<file path="src/rtl/approx_mult_pkg.sv">
// approx_mult_pkg
// Shared definitions for the pipelined approximate multiplier:
//   STAGES        - pipeline depth (input -> out_valid latency)
//   stage_valid_t - one valid bit per pipeline stage
//   lo_width()    - width of the low-row partial sum y*x[L-1:0]
//   hi_width()    - width of the exact high-row product y*x[W-1:L]
package approx_mult_pkg;

  localparam int STAGES = 3;

  typedef logic [STAGES-1:0] stage_valid_t;

  // y*x[L-1:0] never exceeds W+L bits. Keep one bit when L=0 so no vector is zero-width.
  function automatic int lo_width(input int w, input int l);
    return (l == 0) ? 1 : w + l;
  endfunction

  // y*x[W-1:L] needs W+(W-L) bits. Keep one bit when L=W (there are no high rows).
  function automatic int hi_width(input int w, input int l);
    return (l < w) ? 2 * w - l : 1;
  endfunction

endpackage

</file>
<file path="src/rtl/approx_mult_lo_tree.sv">
// approx_mult_lo_tree
// Combinational compressor for the low rows x[L-1:0] of a WxW product.
// Ports:
//   x_lo      in  L (1 when L=0)  low operand rows
//   y         in  W               full second operand
//   approx_en in  1               1: approximate tree, 0: exact y*x_lo
//   lo        out lo_width(W,L)   low-row sum, column-aligned to bit 0
// Rows pair as (2k,2k+1). Per column, (a|b) is kept from C_MIN upward and
// (a&b) is added back from C_AND upward, which makes those columns exact.
// Columns below C_MIN are dropped. An unpaired last row keeps its bits at
// columns >= C_MIN. Because every term is <= its exact counterpart, lo never
// exceeds y*x_lo.
module approx_mult_lo_tree
  import approx_mult_pkg::*;
#(
  parameter int W     = 8,
  parameter int L     = 6,
  parameter int C_MIN = 9,
  parameter int C_AND = 11,
  localparam int LX   = (L > 0) ? L : 1,
  localparam int LW   = lo_width(W, L)
) (
  input  logic [LX-1:0] x_lo,
  input  logic [W-1:0]  y,
  input  logic          approx_en,
  output logic [LW-1:0] lo
);

  localparam int PW = 2 * W;
  localparam int NP = L / 2;

  // Column masks: MASK_MIN selects c >= C_MIN, MASK_AND selects the columns that also take a&b.
  localparam logic [PW-1:0] MASK_MIN = {PW{1'b1}} << C_MIN;
  localparam logic [PW-1:0] MASK_AND = ({PW{1'b1}} << C_AND) & MASK_MIN;

  generate
    if (L == 0) begin : g_none
      assign lo = '0;
    end else begin : g_tree
      logic [PW-1:0] row [L];
      logic [PW-1:0] acc [NP+1];
      logic [PW-1:0] odd_term;
      logic [PW-1:0] approx_lo;
      logic [PW-1:0] exact_lo;

      // Partial-product row i, already shifted to its column position.
      for (genvar gi = 0; gi < L; gi++) begin : g_row
        assign row[gi] = ({{W{1'b0}}, y} << gi) & {PW{x_lo[gi]}};
      end

      // Each pair contributes sum over c of (a|b)<<c, plus (a&b)<<c in the exact columns.
      assign acc[0] = '0;
      for (genvar gi = 0; gi < NP; gi++) begin : g_pair
        logic [PW-1:0] a;
        logic [PW-1:0] b;
        assign a = row[2*gi];
        assign b = row[2*gi+1];
        assign acc[gi+1] = acc[gi] + ((a | b) & MASK_MIN) + ((a & b) & MASK_AND);
      end

      if (L % 2 == 1) begin : g_odd
        assign odd_term = row[L-1] & MASK_MIN;
      end else begin : g_even
        assign odd_term = '0;
      end

      assign approx_lo = acc[NP] + odd_term;
      assign exact_lo  = {{W{1'b0}}, y} * PW'(x_lo);
      assign lo        = LW'(approx_en ? approx_lo : exact_lo);
    end
  endgenerate

endmodule

</file>
<file path="src/rtl/approx_mult_pipe.sv">
// approx_mult_pipe
// Pipelined unsigned WxW approximate multiplier with valid/ready handshake.
// Stage 1 registers the operands, stage 2 the high-row product and low-row
// sum, stage 3 the final product. Latency 3, throughput 1 beat per cycle.
// Ports:
//   clk, rst             clock (rising edge), asynchronous active-high reset
//   in_valid / in_ready  input beat handshake
//   x, y        [W]      unsigned operands
//   approx_en            1: approximate low rows, 0: exact product
//   out_valid / out_ready output beat handshake
//   z           [2W]     product
// Optional macro APPROX_MULT_ERR_STATS_EN adds:
//   stats_clr   in  1    clears the statistics
//   err_cnt     out 32   output transfers with nonzero error (saturating)
//   err_max     out 2W   largest error seen on an output transfer
module approx_mult_pipe
  import approx_mult_pkg::*;
#(
  parameter int W     = 8,
  parameter int L     = 6,
  parameter int C_MIN = 9,
  parameter int C_AND = 11
) (
  input  logic           clk,
  input  logic           rst,
  input  logic           in_valid,
  output logic           in_ready,
  input  logic [W-1:0]   x,
  input  logic [W-1:0]   y,
  input  logic           approx_en,
  output logic           out_valid,
  input  logic           out_ready,
`ifdef APPROX_MULT_ERR_STATS_EN
  input  logic           stats_clr,
  output logic [31:0]    err_cnt,
  output logic [2*W-1:0] err_max,
`endif
  output logic [2*W-1:0] z
);

  localparam int PW = 2 * W;
  localparam int LW = lo_width(W, L);
  localparam int HW = hi_width(W, L);
  localparam int LX = (L > 0) ? L : 1;

  stage_valid_t  valid_reg;
  logic          en1, en2, en3;

  logic [W-1:0]  x1_reg, y1_reg;
  logic          ae1_reg;
  logic [HW-1:0] hi2_reg, hi_next;
  logic [LW-1:0] lo2_reg, lo_next;
  logic [PW-1:0] z_reg, z_next;

  // A stage may load when it is empty or when the stage after it is moving,
  // so bubbles collapse and a stalled output holds everything behind it.
  assign en3       = !valid_reg[2] || out_ready;
  assign en2       = !valid_reg[1] || en3;
  assign en1       = !valid_reg[0] || en2;
  assign in_ready  = en1;
  assign out_valid = valid_reg[2];
  assign z         = z_reg;

  generate
    if (L < W) begin : g_hi
      assign hi_next = HW'(y1_reg) * HW'(x1_reg[W-1:L]);
    end else begin : g_no_hi
      assign hi_next = '0;
    end
  endgenerate

  approx_mult_lo_tree #(
    .W     (W),
    .L     (L),
    .C_MIN (C_MIN),
    .C_AND (C_AND)
  ) u_lo_tree (
    .x_lo      (x1_reg[LX-1:0]),
    .y         (y1_reg),
    .approx_en (ae1_reg),
    .lo        (lo_next)
  );

  assign z_next = (PW'(hi2_reg) << L) + PW'(lo2_reg);

  always_ff @(posedge clk or posedge rst) begin
    if (rst) begin
      valid_reg <= '0;
      x1_reg    <= '0;
      y1_reg    <= '0;
      ae1_reg   <= 1'b0;
      hi2_reg   <= '0;
      lo2_reg   <= '0;
      z_reg     <= '0;
    end else begin
      if (en1) begin
        valid_reg[0] <= in_valid;
        if (in_valid) begin
          x1_reg  <= x;
          y1_reg  <= y;
          ae1_reg <= approx_en;
        end
      end
      if (en2) begin
        valid_reg[1] <= valid_reg[0];
        if (valid_reg[0]) begin
          hi2_reg <= hi_next;
          lo2_reg <= lo_next;
        end
      end
      if (en3) begin
        valid_reg[2] <= valid_reg[1];
        if (valid_reg[1]) begin
          z_reg <= z_next;
        end
      end
    end
  end

`ifdef APPROX_MULT_ERR_STATS_EN
  logic [PW-1:0] exact2_reg;
  logic [PW-1:0] err3_reg;

  always_ff @(posedge clk or posedge rst) begin
    if (rst) begin
      exact2_reg <= '0;
      err3_reg   <= '0;
    end else begin
      if (en2 && valid_reg[0]) begin
        exact2_reg <= PW'(x1_reg) * PW'(y1_reg);
      end
      if (en3 && valid_reg[1]) begin
        err3_reg <= exact2_reg - z_next;
      end
    end
  end

  // Statistics only see beats that actually leave the block.
  always_ff @(posedge clk or posedge rst) begin
    if (rst) begin
      err_cnt <= '0;
      err_max <= '0;
    end else if (stats_clr) begin
      err_cnt <= '0;
      err_max <= '0;
    end else if (valid_reg[2] && out_ready && (err3_reg != '0)) begin
      if (err_cnt != '1) begin
        err_cnt <= err_cnt + 32'd1;
      end
      if (err3_reg > err_max) begin
        err_max <= err3_reg;
      end
    end
  end
`endif

endmodule
</file>
<file path="config.mk">
export PLATFORM = ihp-sg13g2
export DESIGN_NAME = approx_mult_pipe
export DESIGN_NICKNAME = d
export VERILOG_FILES = /design/src/rtl/approx_mult_pkg.sv /design/src/rtl/approx_mult_lo_tree.sv /design/src/rtl/approx_mult_pipe.sv
export SDC_FILE = /design/constraint.sdc
export NUM_CORES = 1
export LEC_CHECK = 0
export BUFFER_PORTS_ARGS = -buffer_cell sg13g2_buf_4
export CORE_AREA = 24 24 153 207
export DETAILED_ROUTE_END_ITERATION = 6
export DIE_AREA = 0 0 177 231
export PLACE_DENSITY = 0.65
export SLEW_MARGIN = 25
export SYNTH_ARGS = -nofsm -noshare
export SYNTH_HDL_FRONTEND = slang
export SYNTH_SLANG_ARGS = --single-unit
</file>
<file path="constraint.sdc">
create_clock -name clk -period 3.08 [get_ports clk]
set_input_delay 0.616 -clock clk [delete_from_list [all_inputs] [get_ports clk]]
set_output_delay 0.616 -clock clk [all_outputs]
set_load 0.01 [all_outputs]
</file>
==> flow_metrics.tcl, run 1 <==
set metrics [dict create \
    avgSynthCellArea_um2 13.45 \
    grt_use_total_pct 5.973 \
    slew_violations 0 \
    n_fill_cell 1401 \
    cts_setup_buffers 0 \
    max_stage_delay_ns 0.32 \
    root_buffer "buf_8" \
    ctsHoldBuffers 0 \
    die_w_um 177 \
    rsz0062_at_grt "false" \
    die_area_um2 40890 \
    crit_slowest_cell "a221oi_1" \
    yosysWarnings 1 \
    p_switching_w 0.001165 \
    clk_latency_ns 0.30 \
    final_core_util_pct 45.22 \
    synth_seq_cells 60 \
    combPwrFrac_pct 34.9 \
    crit_type "reg -> reg" \
    num_io_pins 39 \
    p_per_area_nw_per_um2 376.4 \
    grt_antenna_before_repair 0 \
    intPower_w 0.002724 \
    fin_setup_tns_ns 0 \
    initial_utilization_pct 39.78 \
    drtPass1Iterations 5 \
    status "finished with violations" \
    fp.dieH_um 231 \
    violations "fanout limit" \
    fin_crit_sh_pct 85.89 \
    p_seq_share_pct 37.6 \
    tightest_slew_ns 0.4293 \
    viasPerCell 6.452 \
    areaGrowthSynthToFinish_pct 13.67 \
    drv_cap 0 \
    cp.required_ns 3.27 \
    htreeDepth 4 \
    cts_tree "built" \
    pwr-share-clk_pct 27.5 \
    grt_pass1_vias 4520 \
    synthesis.area_um2 9092 \
    fmax_ghz 0.3780 \
    core-area_um2 22850 \
    slew_headroom_pct 82.88 \
    cts_inserted_buffers 17 \
    dp.cells 718 \
    place.gp.congestion 0.4917 \
    min_period_ns 2.645 \
    cts_num_sinks 60 \
    endpoint_kind "flop" \
    crit_buf_inv 1 \
    nets 758 \
    drive_above_1_share_pct 8.390 \
    start_kind "flop" \
    synth_nets 697 \
    hold_violations 0 \
    postSynthCellCount 676 \
    drv_fanout 1 \
    ant_nets 0 \
    critPathArrivalTime_ns 2.83 \
    setup_viol 0 \
    swShare_pct 29.95 \
    cp_max_fo 8 \
    instances_no_fill 739 \
    path_clk_slew_ns 0.03 \
    finalWirelength_mm 17.55 \
    hold_class "reg -> reg" \
    skew_ns 0.02496 \
    clock_path_buffers 2 \
    p_leak_nw 840.4 \
    largest_reg_flops 16 \
    tapCellCount 0 \
    crit_top_cell "o21ai_1" \
    antenna_cells 0 \
    io_buffers 38 \
    cts_resized 0 \
    yosysSeqAreaShare_pct 32.33 \
    grt-ovfl-total 0 \
    grt_max_degree 17 \
    dpl.hpwl_mm 14.38 \
    drc 0 \
    drt-initial-drc-count 278 \
    yosysUniqueCellTypes 29 \
    ir_worst_vdd_mv 8.493 \
    dr_total_vias 4768 \
    wl_per_cell_um 23.74 \
    rows 47 \
    crit_family "compound AO/OA/AOI/OAI gates" \
    grt_pass1_wl_mm 28.70 \
    path_cells "buf_1, nand2_2, xor2_1, xnor2_1, a221oi_1, or2_2, nand4_1, a221oi_1, o21ai_1, o21ai_1, and3_1, o21ai_1" \
]
==> cells in the mapped netlist, drive strengths merged <==
cell type | number | share of area [%]
nand3b | 3 | 0.42
nand4 | 8 | 0.96
nand3 | 16 | 1.6
nand2 | 121 | 9.9
a21oi | 36 | 3.6
mux2 | 22 | 4.4
nor2b | 8 | 0.80
and2 | 19 | 1.9
o21ai | 79 | 7.9
a221oi | 14 | 2.2
or2 | 12 | 1.2
nand2b | 13 | 1.3
nor4 | 5 | 0.60
nor2 | 45 | 3.6
xnor2 | 64 | 10
inv | 23 | 1.4
buf | 46 | 4.9
and3 | 5 | 0.70
a21o | 16 | 2.2
xor2 | 25 | 4.0
and4 | 1 | 0.16
a22oi | 14 | 1.7
nor3 | 21 | 2.1
dfrbpq | 60 | 32
==> area by class of cell <==
cell class / count / area, um2 / area share [%]
Sequential cell: 60 / 2939 / 28.44
Clock inverter: 4 / 21.77 / 0.2107
Timing Repair Buffer: 88 / 916.3 / 8.866
Multi-Input combinational cell: 547 / 5583 / 54.02
Inverter: 23 / 125.2 / 1.211
Clock buffer: 17 / 749.3 / 7.251
==> layer usage <==
layer,vias up,wire length [um],GRT usage [%]
Metal1,2457,-,-
Metal2,2162,10040,16.58
Metal3,149,6781,8.166
Metal4,0,721,0.01080
Metal5,-,0,0
==> metrics by stage <==
step	setup slack [ns]	instance area, um2	total power [W]	hold slack, ns
6_report	0.4345	10330	0.003890	0.2820
5_1_grt	0.2462	10330	0.004122	0.2948
4_1_cts	0.4881	10330	0.003911	0.2873
3_5_place_dp	0.4942	9564	0.002831	0.2789
3_3_place_gp	0.6213	9564	0.002791	0.2741
2_1_floorplan	1.067	9092	0.002480	0.2621
==> path summary, 6_finish.rpt <==
path | start | end | slack (ns) | depth (start not counted)
max | y1_reg[0]$_DFFE_PP0P_ | lo2_reg[13]$_DFFE_PP0P_ | 0.43 | 12
min | z[15]$_DFFE_PP0P_ | z[15]$_DFFE_PP0P_ | 0.28 | 2
max reg2reg | y1_reg[0]$_DFFE_PP0P_ | lo2_reg[13]$_DFFE_PP0P_ | 0.43 | 12
min reg2reg | z[15]$_DFFE_PP0P_ | z[15]$_DFFE_PP0P_ | 0.28 | 2
max in group asynchronous | rst | x1_reg[6]$_DFFE_PP0P_ | 1.74 | 5
min in group asynchronous | rst | valid_reg[0]$_DFFE_PP0P_ | 0.58 | 2
==> cells by family after synthesis <==
family / after synthesis / share of synthesized area (%)
buf+inv: 69 / 6.267
mux: 22 / 4.391
simple gates: 277 / 25.19
compound gates: 159 / 17.62
xor+xnor: 89 / 14.21
flops: 60 / 32.33
==> power by group through the flow <==
stage	combinational [W]	clock [W]	sequential, W
after detailed placement	0.00136	0	0.00147
final	0.00136	0.00107	0.00146
after floorplan	0.00104	0	0.00143
after global routing	0.00151	0.00112	0.00149
after CTS	0.00136	0.00108	0.00147
after global placement	0.00132	0	0.00147
==> cell usage in the layout (no fill, tap or decap) <==
master | netlist | final
a22oi_1 | 14 | 14
nor4_1 | 5 | 5
buf_16 | 0 | 16
nor3_1 | 21 | 21
nor2b_1 | 8 | 8
nand4_1 | 8 | 8
a21oi_1 | 36 | 36
a21o_1 | 16 | 16
nand2_1 | 116 | 116
mux2_1 | 22 | 22
buf_1 | 27 | 49
nand3_1 | 16 | 16
or2_2 | 1 | 1
xor2_1 | 25 | 25
inv_1 | 23 | 27
buf_8 | 3 | 1
nand3b_1 | 3 | 3
xnor2_1 | 64 | 64
buf_4 | 6 | 38
and4_1 | 1 | 1
nand2_2 | 5 | 5
a221oi_1 | 14 | 14
or2_1 | 11 | 11
nand2b_1 | 13 | 13
and2_1 | 19 | 19
and3_1 | 5 | 5
dfrbpq_1 | 60 | 60
nor2_1 | 45 | 45
o21ai_1 | 79 | 79
buf_2 | 10 | 1
==> worst register-to-register path, stage delays in order, from the launching register on <==
cell and delay [ns]:
dfrbpq_1 0.22, buf_1 0.18, nand2_2 0.08, xor2_1 0.28, xnor2_1 0.19, a221oi_1 0.31, or2_2 0.19, nand4_1 0.14
a221oi_1 0.32, o21ai_1 0.22, o21ai_1 0.19, and3_1 0.16, o21ai_1 0.06
Note: power is estimated with default switching activity, not from simulation.
==> inputs of run 2 (changes only) <==
ABC_CLOCK_PERIOD_IN_PS = 3080   (was not set)
CORE_AREA = 24 24 184 250   (was 24 24 153 207)
DIE_AREA = 0 0 208 274   (was 0 0 177 231)
PLACE_DENSITY = 0.49   (was 0.65)
==> run 2 against run 1 <==
  * The flow still finishes with violations (fanout limit)
  * Cell count grew 0.41%
  * Worst setup slack gained 0.12 ns
  * Global-route usage shrank 1.4 points
  * Non-clock buffer count grew 3
  * Clock skew shrank 0.0036 ns
  * Clock-buffer cell count is the same
  * Utilization shrank 16 points
  * Die area grew 39%
  * Largest power group unchanged
==> flow_metrics.tcl, run 2 (synthesized netlist as in run 1, its figures left out) <==
set metrics [dict create \
    cts_setup_buffers 0 \
    min_period_ns 2.527 \
    crit_family "compound AO/OA/AOI/OAI gates" \
    fp.dieH_um 274 \
    ir_worst_vdd_mv 5.067 \
    cts_inserted_buffers 17 \
    largest_reg_flops 16 \
    die_area_um2 56990 \
    drive_above_1_share_pct 8.625 \
    pwr-share-clk_pct 27.8 \
    fin_setup_tns_ns 0 \
    hold_violations 0 \
    max_stage_delay_ns 0.23 \
    ctsHoldBuffers 0 \
    p_per_area_nw_per_um2 375.9 \
    swShare_pct 29.97 \
    fin_ws_ns 0.5533 \
    wl_per_cell_um 25.63 \
    htreeDepth 4 \
    antenna_cells 0 \
    dp_slack_ns 0.5319 \
    status "finished with violations" \
    n_fill_cell 2461 \
    ant_nets 0 \
    fmax_ghz 0.3958 \
    drt-initial-drc-count 238 \
    rsz0062_at_grt "false" \
    p_switching_w 0.001167 \
    tapCellCount 0 \
    grt_antenna_before_repair 0 \
    p_leak_nw 1627 \
    path_cells "buf_1, buf_1, buf_1, nand2_1, xor2_1, xnor2_1, xor2_1, nand2_1, nand2_1, a21oi_1, nor2_1, o21ai_1, a221oi_1, a21oi_1, nand3b_1" \
    crit_start "x1_reg[3]$_DFFE_PP0P_" \
    slew_violations 0 \
    core-area_um2 35650 \
    use_metal4_pct 0 \
    violations "fanout limit" \
    skew_ns 0.02140 \
    tightest_slew_ns 0.4282 \
    areaGrowthSynthToFinish_pct 13.95 \
    reg2reg_from "x1_reg[3]$_DFFE_PP0P_" \
    cts_tree "built" \
    cts_num_sinks 60 \
    io_buffers 38 \
    slew_headroom_pct 82.92 \
    finalWirelength_mm 19.02 \
    start_kind "flop" \
    crit_buf_inv 3 \
    crit_type "reg -> reg" \
    dr_total_vias 4573 \
    cp.required_ns 3.24 \
    use_metal2_pct 12.08 \
    grt_pass1_vias 4510 \
    rows 59 \
    crit_cells 15 \
    cp_max_fo 8 \
    r2r_end "lo2_reg[12]$_DFFE_PP0P_" \
    fin_crit_sh_pct 82.04 \
    use_metal3_pct 6.599 \
    die_w_um 208 \
    nets 761 \
    r2r_cells 15 \
    drv_fanout 1 \
    drtPass1Iterations 4 \
    critPathArrivalTime_ns 2.69 \
    layout_commonest_cell "nand2_1" \
    num_io_pins 39 \
    grt_max_degree 17 \
    holdPathStages 2 \
    clock_path_buffers 2 \
    dpl.hpwl_mm 15.50 \
    crit_slowest_cell "dfrbpq_1" \
    clk_latency_ns 0.30 \
    drv_cap 0 \
    root_buffer "buf_8" \
    most-common-layout-cells "nand2_1, o21ai_1, xnor2_1" \
    place.gp.congestion 0.4514 \
    cts_resized 0 \
    setup_viol 0 \
    r2r_slack_ns 0.55 \
    path_clk_slew_ns 0.03 \
    busiest_layer "Metal2" \
    grt_pass1_wl_mm 29.58 \
    viasPerCell 6.163 \
    grt_use_total_pct 4.544 \
    intPower_w 0.002726 \
    p_seq_share_pct 37.4 \
    grt-ovfl-total 0 \
    endpoint_kind "flop" \
    worstSetupEndpoint "lo2_reg[12]$_DFFE_PP0P_" \
    initial_utilization_pct 25.51 \
    hold_class "reg -> reg" \
    drc 0 \
    combPwrFrac_pct 34.8 \
]
[run 2: worst min path at each step]
stage / from / to / slack, ns
5_1_grt: z[6]$_DFFE_PP0P_ / z[6]$_DFFE_PP0P_ / 0.30
2_1_floorplan: lo2_reg[3]$_DFFE_PP0P_ / lo2_reg[3]$_DFFE_PP0P_ / 0.26
6_report: z[13]$_DFFE_PP0P_ / z[13]$_DFFE_PP0P_ / 0.28
3_5_place_dp: z[10]$_DFFE_PP0P_ / z[10]$_DFFE_PP0P_ / 0.28
3_3_place_gp: z[10]$_DFFE_PP0P_ / z[10]$_DFFE_PP0P_ / 0.27
4_1_cts: lo2_reg[4]$_DFFE_PP0P_ / lo2_reg[4]$_DFFE_PP0P_ / 0.29
[run 2: layout make-up]
class | instances | area, um2 | share of cell area [%]
clock buffers | 17 | 749.3 | 7.233
clock inverters | 4 | 21.77 | 0.2102
inverters | 23 | 125.2 | 1.208
multi-input cells | 547 | 5583 | 53.89
flip-flops and latches | 60 | 2939 | 28.37
repair buffers | 91 | 941.7 | 9.089
[run 2: power by group through the flow]
stage | Clock [W] | Sequential, W | Combinational [W]
after floorplan | 0 | 0.00143 | 0.00104
after global placement | 0 | 0.00147 | 0.00137
after detailed placement | 0 | 0.00147 | 0.00137
after CTS | 0.00111 | 0.00146 | 0.00138
after global routing | 0.00115 | 0.00148 | 0.00151
final | 0.00108 | 0.00146 | 0.00136
[run 2: metal layers]
layer   wire, um  part of all wire, %  up-vias
Metal2     11050                   58     2040
Metal3      7594                   40       65
Metal1         -                    -     2468
Metal5         0                    0        -
Metal4       370                  1.9        0
[run 2: worst reg2reg max path, stage delays in order (launching register included)]
cell and delay [ns]:
dfrbpq_1 0.23, buf_1 0.17, buf_1 0.18, buf_1 0.14, nand2_1 0.14, xor2_1 0.14
xnor2_1 0.19, xor2_1 0.22, nand2_1 0.13, nand2_1 0.06, a21oi_1 0.18, nor2_1 0.10
o21ai_1 0.08, a221oi_1 0.21, a21oi_1 0.11, nand3b_1 0.10
[run 2: metrics by stage]
step	power [W]	util [%]	hold WS [ns]	std cells	area [um2]
floorplan	0.002480	-	0.2621	676	9092
global placement	0.002838	26.90	0.2740	721	9589
detailed placement	0.002845	26.90	0.2781	721	9589
CTS	0.003947	29.06	0.2861	742	10360
global route	0.004146	29.06	0.2971	742	10360
finish	0.003895	29.06	0.2810	742	10360
==> inputs of run 3 (changes only) <==
ABC_AREA = 1   (was not set)
ABC_CLOCK_PERIOD_IN_PS = 2300   (was 3080)
CORE_AREA = 24 24 180 245   (was 24 24 184 250)
DIE_AREA = 0 0 204 269   (was 0 0 208 274)
PLACE_DENSITY = 0.51   (was 0.49)
clock period = 2.3 ns   (was 3.08 ns; I/O delays follow)
==> run 3 against run 2 <==
  * The flow still finishes with violations (fanout limit)
  * Clock power up 34%
  * Flip-flop and latch count unchanged
  * Routed wire length down 17%
  * Utilization grew 0.45 points
  * Sequential power up 40%
  * Global-route usage is 0.53 points lower
  * Clock-buffer cell count did not move
  * Synthesized cell count rose by 1.6%
  * Worst setup slack worse by 0.31 ns
  * Clock skew fell by 0.014 ns
  * First-iteration DRC count shrank 49%
  * Largest cell class unchanged
  * Largest power group is now combinational logic
  * Highest routed layer unchanged
==> flow_metrics.tcl, run 3 <==
set metrics [dict create \
    status "finished with violations" \
    violations "fanout limit" \
    postSynthCellCount 687 \
    power.total_w 0.005856 \
    synth_compound_area_share_pct 11.13 \
    path_clk_slew_ns 0.03 \
    drt-metal2-wl_mm 9.823 \
    grt_pass1_vias 4029 \
    skew_ns 0.007698 \
    wl_metal4_um 235 \
    pwr-share-clk_pct 24.8 \
    cts_tree "built" \
    p_seq_share_pct 35.0 \
    place.gp.congestion 0.4828 \
    die_w_um 204 \
    fin_crit_sh_pct 89.40 \
    r2r_slack_ns 0.24 \
    slew_headroom_pct 87.81 \
    place_area_um2 9067 \
    setup_viol 0 \
    tightest_slew_ns 0.3056 \
    synthesis.area_um2 8686 \
    topRoutingLayerUsed "Metal4" \
    yosysWarnings 1 \
    areaGrowthSynthToFinish_pct 14.23 \
    max_stage_delay_ns 0.27 \
    muxShareOfSynthArea_pct 2.507 \
    avgSynthCellArea_um2 12.64 \
    min_period_ns 2.056 \
    cts_num_sinks 60 \
    slew_violations 0 \
    reg2reg_from "y1_reg[4]$_DFFE_PP0P_" \
    grt_antenna_before_repair 0 \
    holdCritStartpoint "z[0]$_DFFE_PP0P_" \
    synth.top_cells.by_count "nand2_1, inv_1, nor2_1" \
    initial_utilization_pct 25.84 \
    drv_cap 0 \
    grt_max_degree 17 \
    combPwrFrac_pct 40.1 \
    hold_violations 0 \
    num_io_pins 39 \
    start_kind "flop" \
    finalWirelength_mm 15.84 \
    fp.dieH_um 269 \
    dr_total_vias 4098 \
    p_switching_w 0.001895 \
    crit_top_cell "nand2_2" \
    core-area_um2 33610 \
    grt_pass1_wl_mm 25.46 \
    wl_per_cell_um 20.77 \
    p_leak_nw 1520 \
    synth_xor_xnor_area_share_pct 9.192 \
    p_per_area_nw_per_um2 590.3 \
    cts_inserted_buffers 17 \
    drtPass1Iterations 4 \
    synth_top_area_share_pct 33.84 \
    synthSimpleGateAreaFrac_pct 32.80 \
    io_buffers 38 \
    antenna_cells 0 \
    yosysMostFrequentCell "nand2_1" \
    tapCellCount 0 \
    clk_latency_ns 0.30 \
    dr_wl_metal3_mm 5.785 \
    dpl.hpwl_mm 12.99 \
    synth_seq_cells 60 \
    crit_slowest_cell "dfrbpq_2" \
    htreeDepth 4 \
    cp.required_ns 2.46 \
    drc 0 \
    synth_nets 708 \
    crit_buf_inv 0 \
    clock_path_buffers 2 \
    root_buffer "buf_8" \
    swShare_pct 32.36 \
    hold_class "reg -> reg" \
    most-common-layout-cells "nand2_1, inv_1, nor2_1" \
    yosysSeqAreaShare_pct 33.84 \
    cp_max_fo 8 \
    design_area_um2 9921 \
    crit_type "reg -> reg" \
    fmax_ghz 0.4863 \
    holdPathStages 2 \
    viasPerCell 5.371 \
    crit_family "simple AND/OR/NAND/NOR gates" \
    synth_top_cell_by_area "dfrbpq_1" \
    r2r_cells 18 \
    rows 57 \
    intPower_w 0.003960 \
    layout_commonest_cell "nand2_1" \
    yosysUniqueCellTypes 29 \
    hold_end "z[0]$_DFFE_PP0P_" \
    instances_no_fill 763 \
    rsz0062_at_grt "true" \
    drt-initial-drc-count 122 \
    drive_above_1_share_pct 16.38 \
    synth_comb_area_leader "simple AND/OR/NAND/NOR gates" \
    ctsHoldBuffers 0 \
    critPathArrivalTime_ns 2.22 \
    largest_reg_flops 16 \
    path_cells "nand2_2, nand2_1, nand3b_1, nand2_2, xor2_1, xor2_1, xor2_1, nand2_1, nand2_2, nor2_2, nand2b_2, nor2_2, nand2_2, nand2_2, nand2_2, o21ai_1, nand3_1, o21ai_1" \
    dp.cells 735 \
    drv_fanout 1 \
    nets 782 \
    ant_nets 0 \
    die_area_um2 54880 \
    r2r_end "lo2_reg[13]$_DFFE_PP0P_" \
    grt_use_total_pct 4.018 \
    yosys-top-cells-area "dfrbpq_1, nand2_1, xnor2_1, a21oi_1, inv_1" \
    ir_worst_vdd_mv 14.39 \
    endpoint_kind "flop" \
    synthFlopType "dfrbpq_1" \
    grt-ovfl-total 0 \
]
[run 3: cell count changes after synthesis, sizes merged, moves of 10 or more]
cell / previous run / this run
a221oi: 14 / 0
nor3: 21 / 2
nand2: 121 / 195
nor2: 45 / 68
and2: 19 / 4
xnor2: 64 / 34
nand3: 16 / 43
buf: 46 / 24
a21o: 16 / 2
inv: 23 / 89
a21oi: 36 / 57
o21ai: 79 / 36
mux2: 22 / 12
[run 3: layout make-up]
| cell class | instances | area (um2) |
|---|---|---|
| clock buffers | 17 | 749.3 |
| clock inverters | 4 | 21.77 |
| fillers | 2351 | 23690 |
| inverters | 89 | 493.5 |
| multi-input cells | 514 | 4835 |
| flip-flops and latches | 60 | 2954 |
| repair buffers | 79 | 867.3 |
[run 3: per-layer routing]
layer	GRT usage (%)	vias up
Metal2	11.40	1725
Metal5	0	-
Metal3	5.344	24
Metal1	-	2349
Metal4	0	0
[run 3: worst reg2reg max path: cells and delay by family (launching register included)]
family	cells	stage delay [ns]
and+or+nand+nor	13	1.02
xor gates and xnor gates	3	0.52
DFF	1	0.27
AOI/OAI and AO/OA	2	0.14
[run 3: cells by family (layout without fill, tap and decap cells)]
logic type                after synthesis  after routing
and+or+nand+nor                       345            345
buffers and inverters                 113            189
AOI/OAI and AO/OA                     102            102
DFF                                    60             60
xor gates and xnor gates               55             55
muxes                                  12             12
[run 3: worst max-delay path by stage]
stage	to	startpoint	depth (start not counted)
6_report	lo2_reg[13]$_DFFE_PP0P_	y1_reg[4]$_DFFE_PP0P_	18
5_1_grt	lo2_reg[13]$_DFFE_PP0P_	y1_reg[4]$_DFFE_PP0P_	17
4_1_cts	lo2_reg[13]$_DFFE_PP0P_	y1_reg[4]$_DFFE_PP0P_	18
3_5_place_dp	lo2_reg[13]$_DFFE_PP0P_	y1_reg[4]$_DFFE_PP0P_	18
3_3_place_gp	lo2_reg[11]$_DFFE_PP0P_	y1_reg[4]$_DFFE_PP0P_	20
2_1_floorplan	lo2_reg[13]$_DFFE_PP0P_	x1_reg[4]$_DFFE_PP0P_	19
[run 3: what timing repair did]
item                       CTS  global route
setup buffers                0             7
setup endpoints to repair    0             4
resized for setup            0            12
[run 3: through the flow]
step	setup WS, ns	utilization, %	TNS, ns	hold slack, ns
after floorplan	0.4592	-	0	0.2726
final	0.2437	29.52	0	0.2904
after detailed placement	0.1339	26.97	0	0.2848
after global routing	-0.005066	29.52	-0.005066	0.3045
after CTS	0.1177	29.27	0	0.2937
after global placement	0.1317	26.97	0	0.2827
[run 3: power groups by stage]
stage | Clock (W) | Combinational (W) | Sequential [W]
finish | 0.00145 | 0.00235 | 0.00205
global route | 0.00153 | 0.00268 | 0.00209
CTS | 0.00148 | 0.00234 | 0.00205
detailed placement | 0 | 0.00233 | 0.00206
global placement | 0 | 0.00231 | 0.00206
floorplan | 0 | 0.00191 | 0.00201
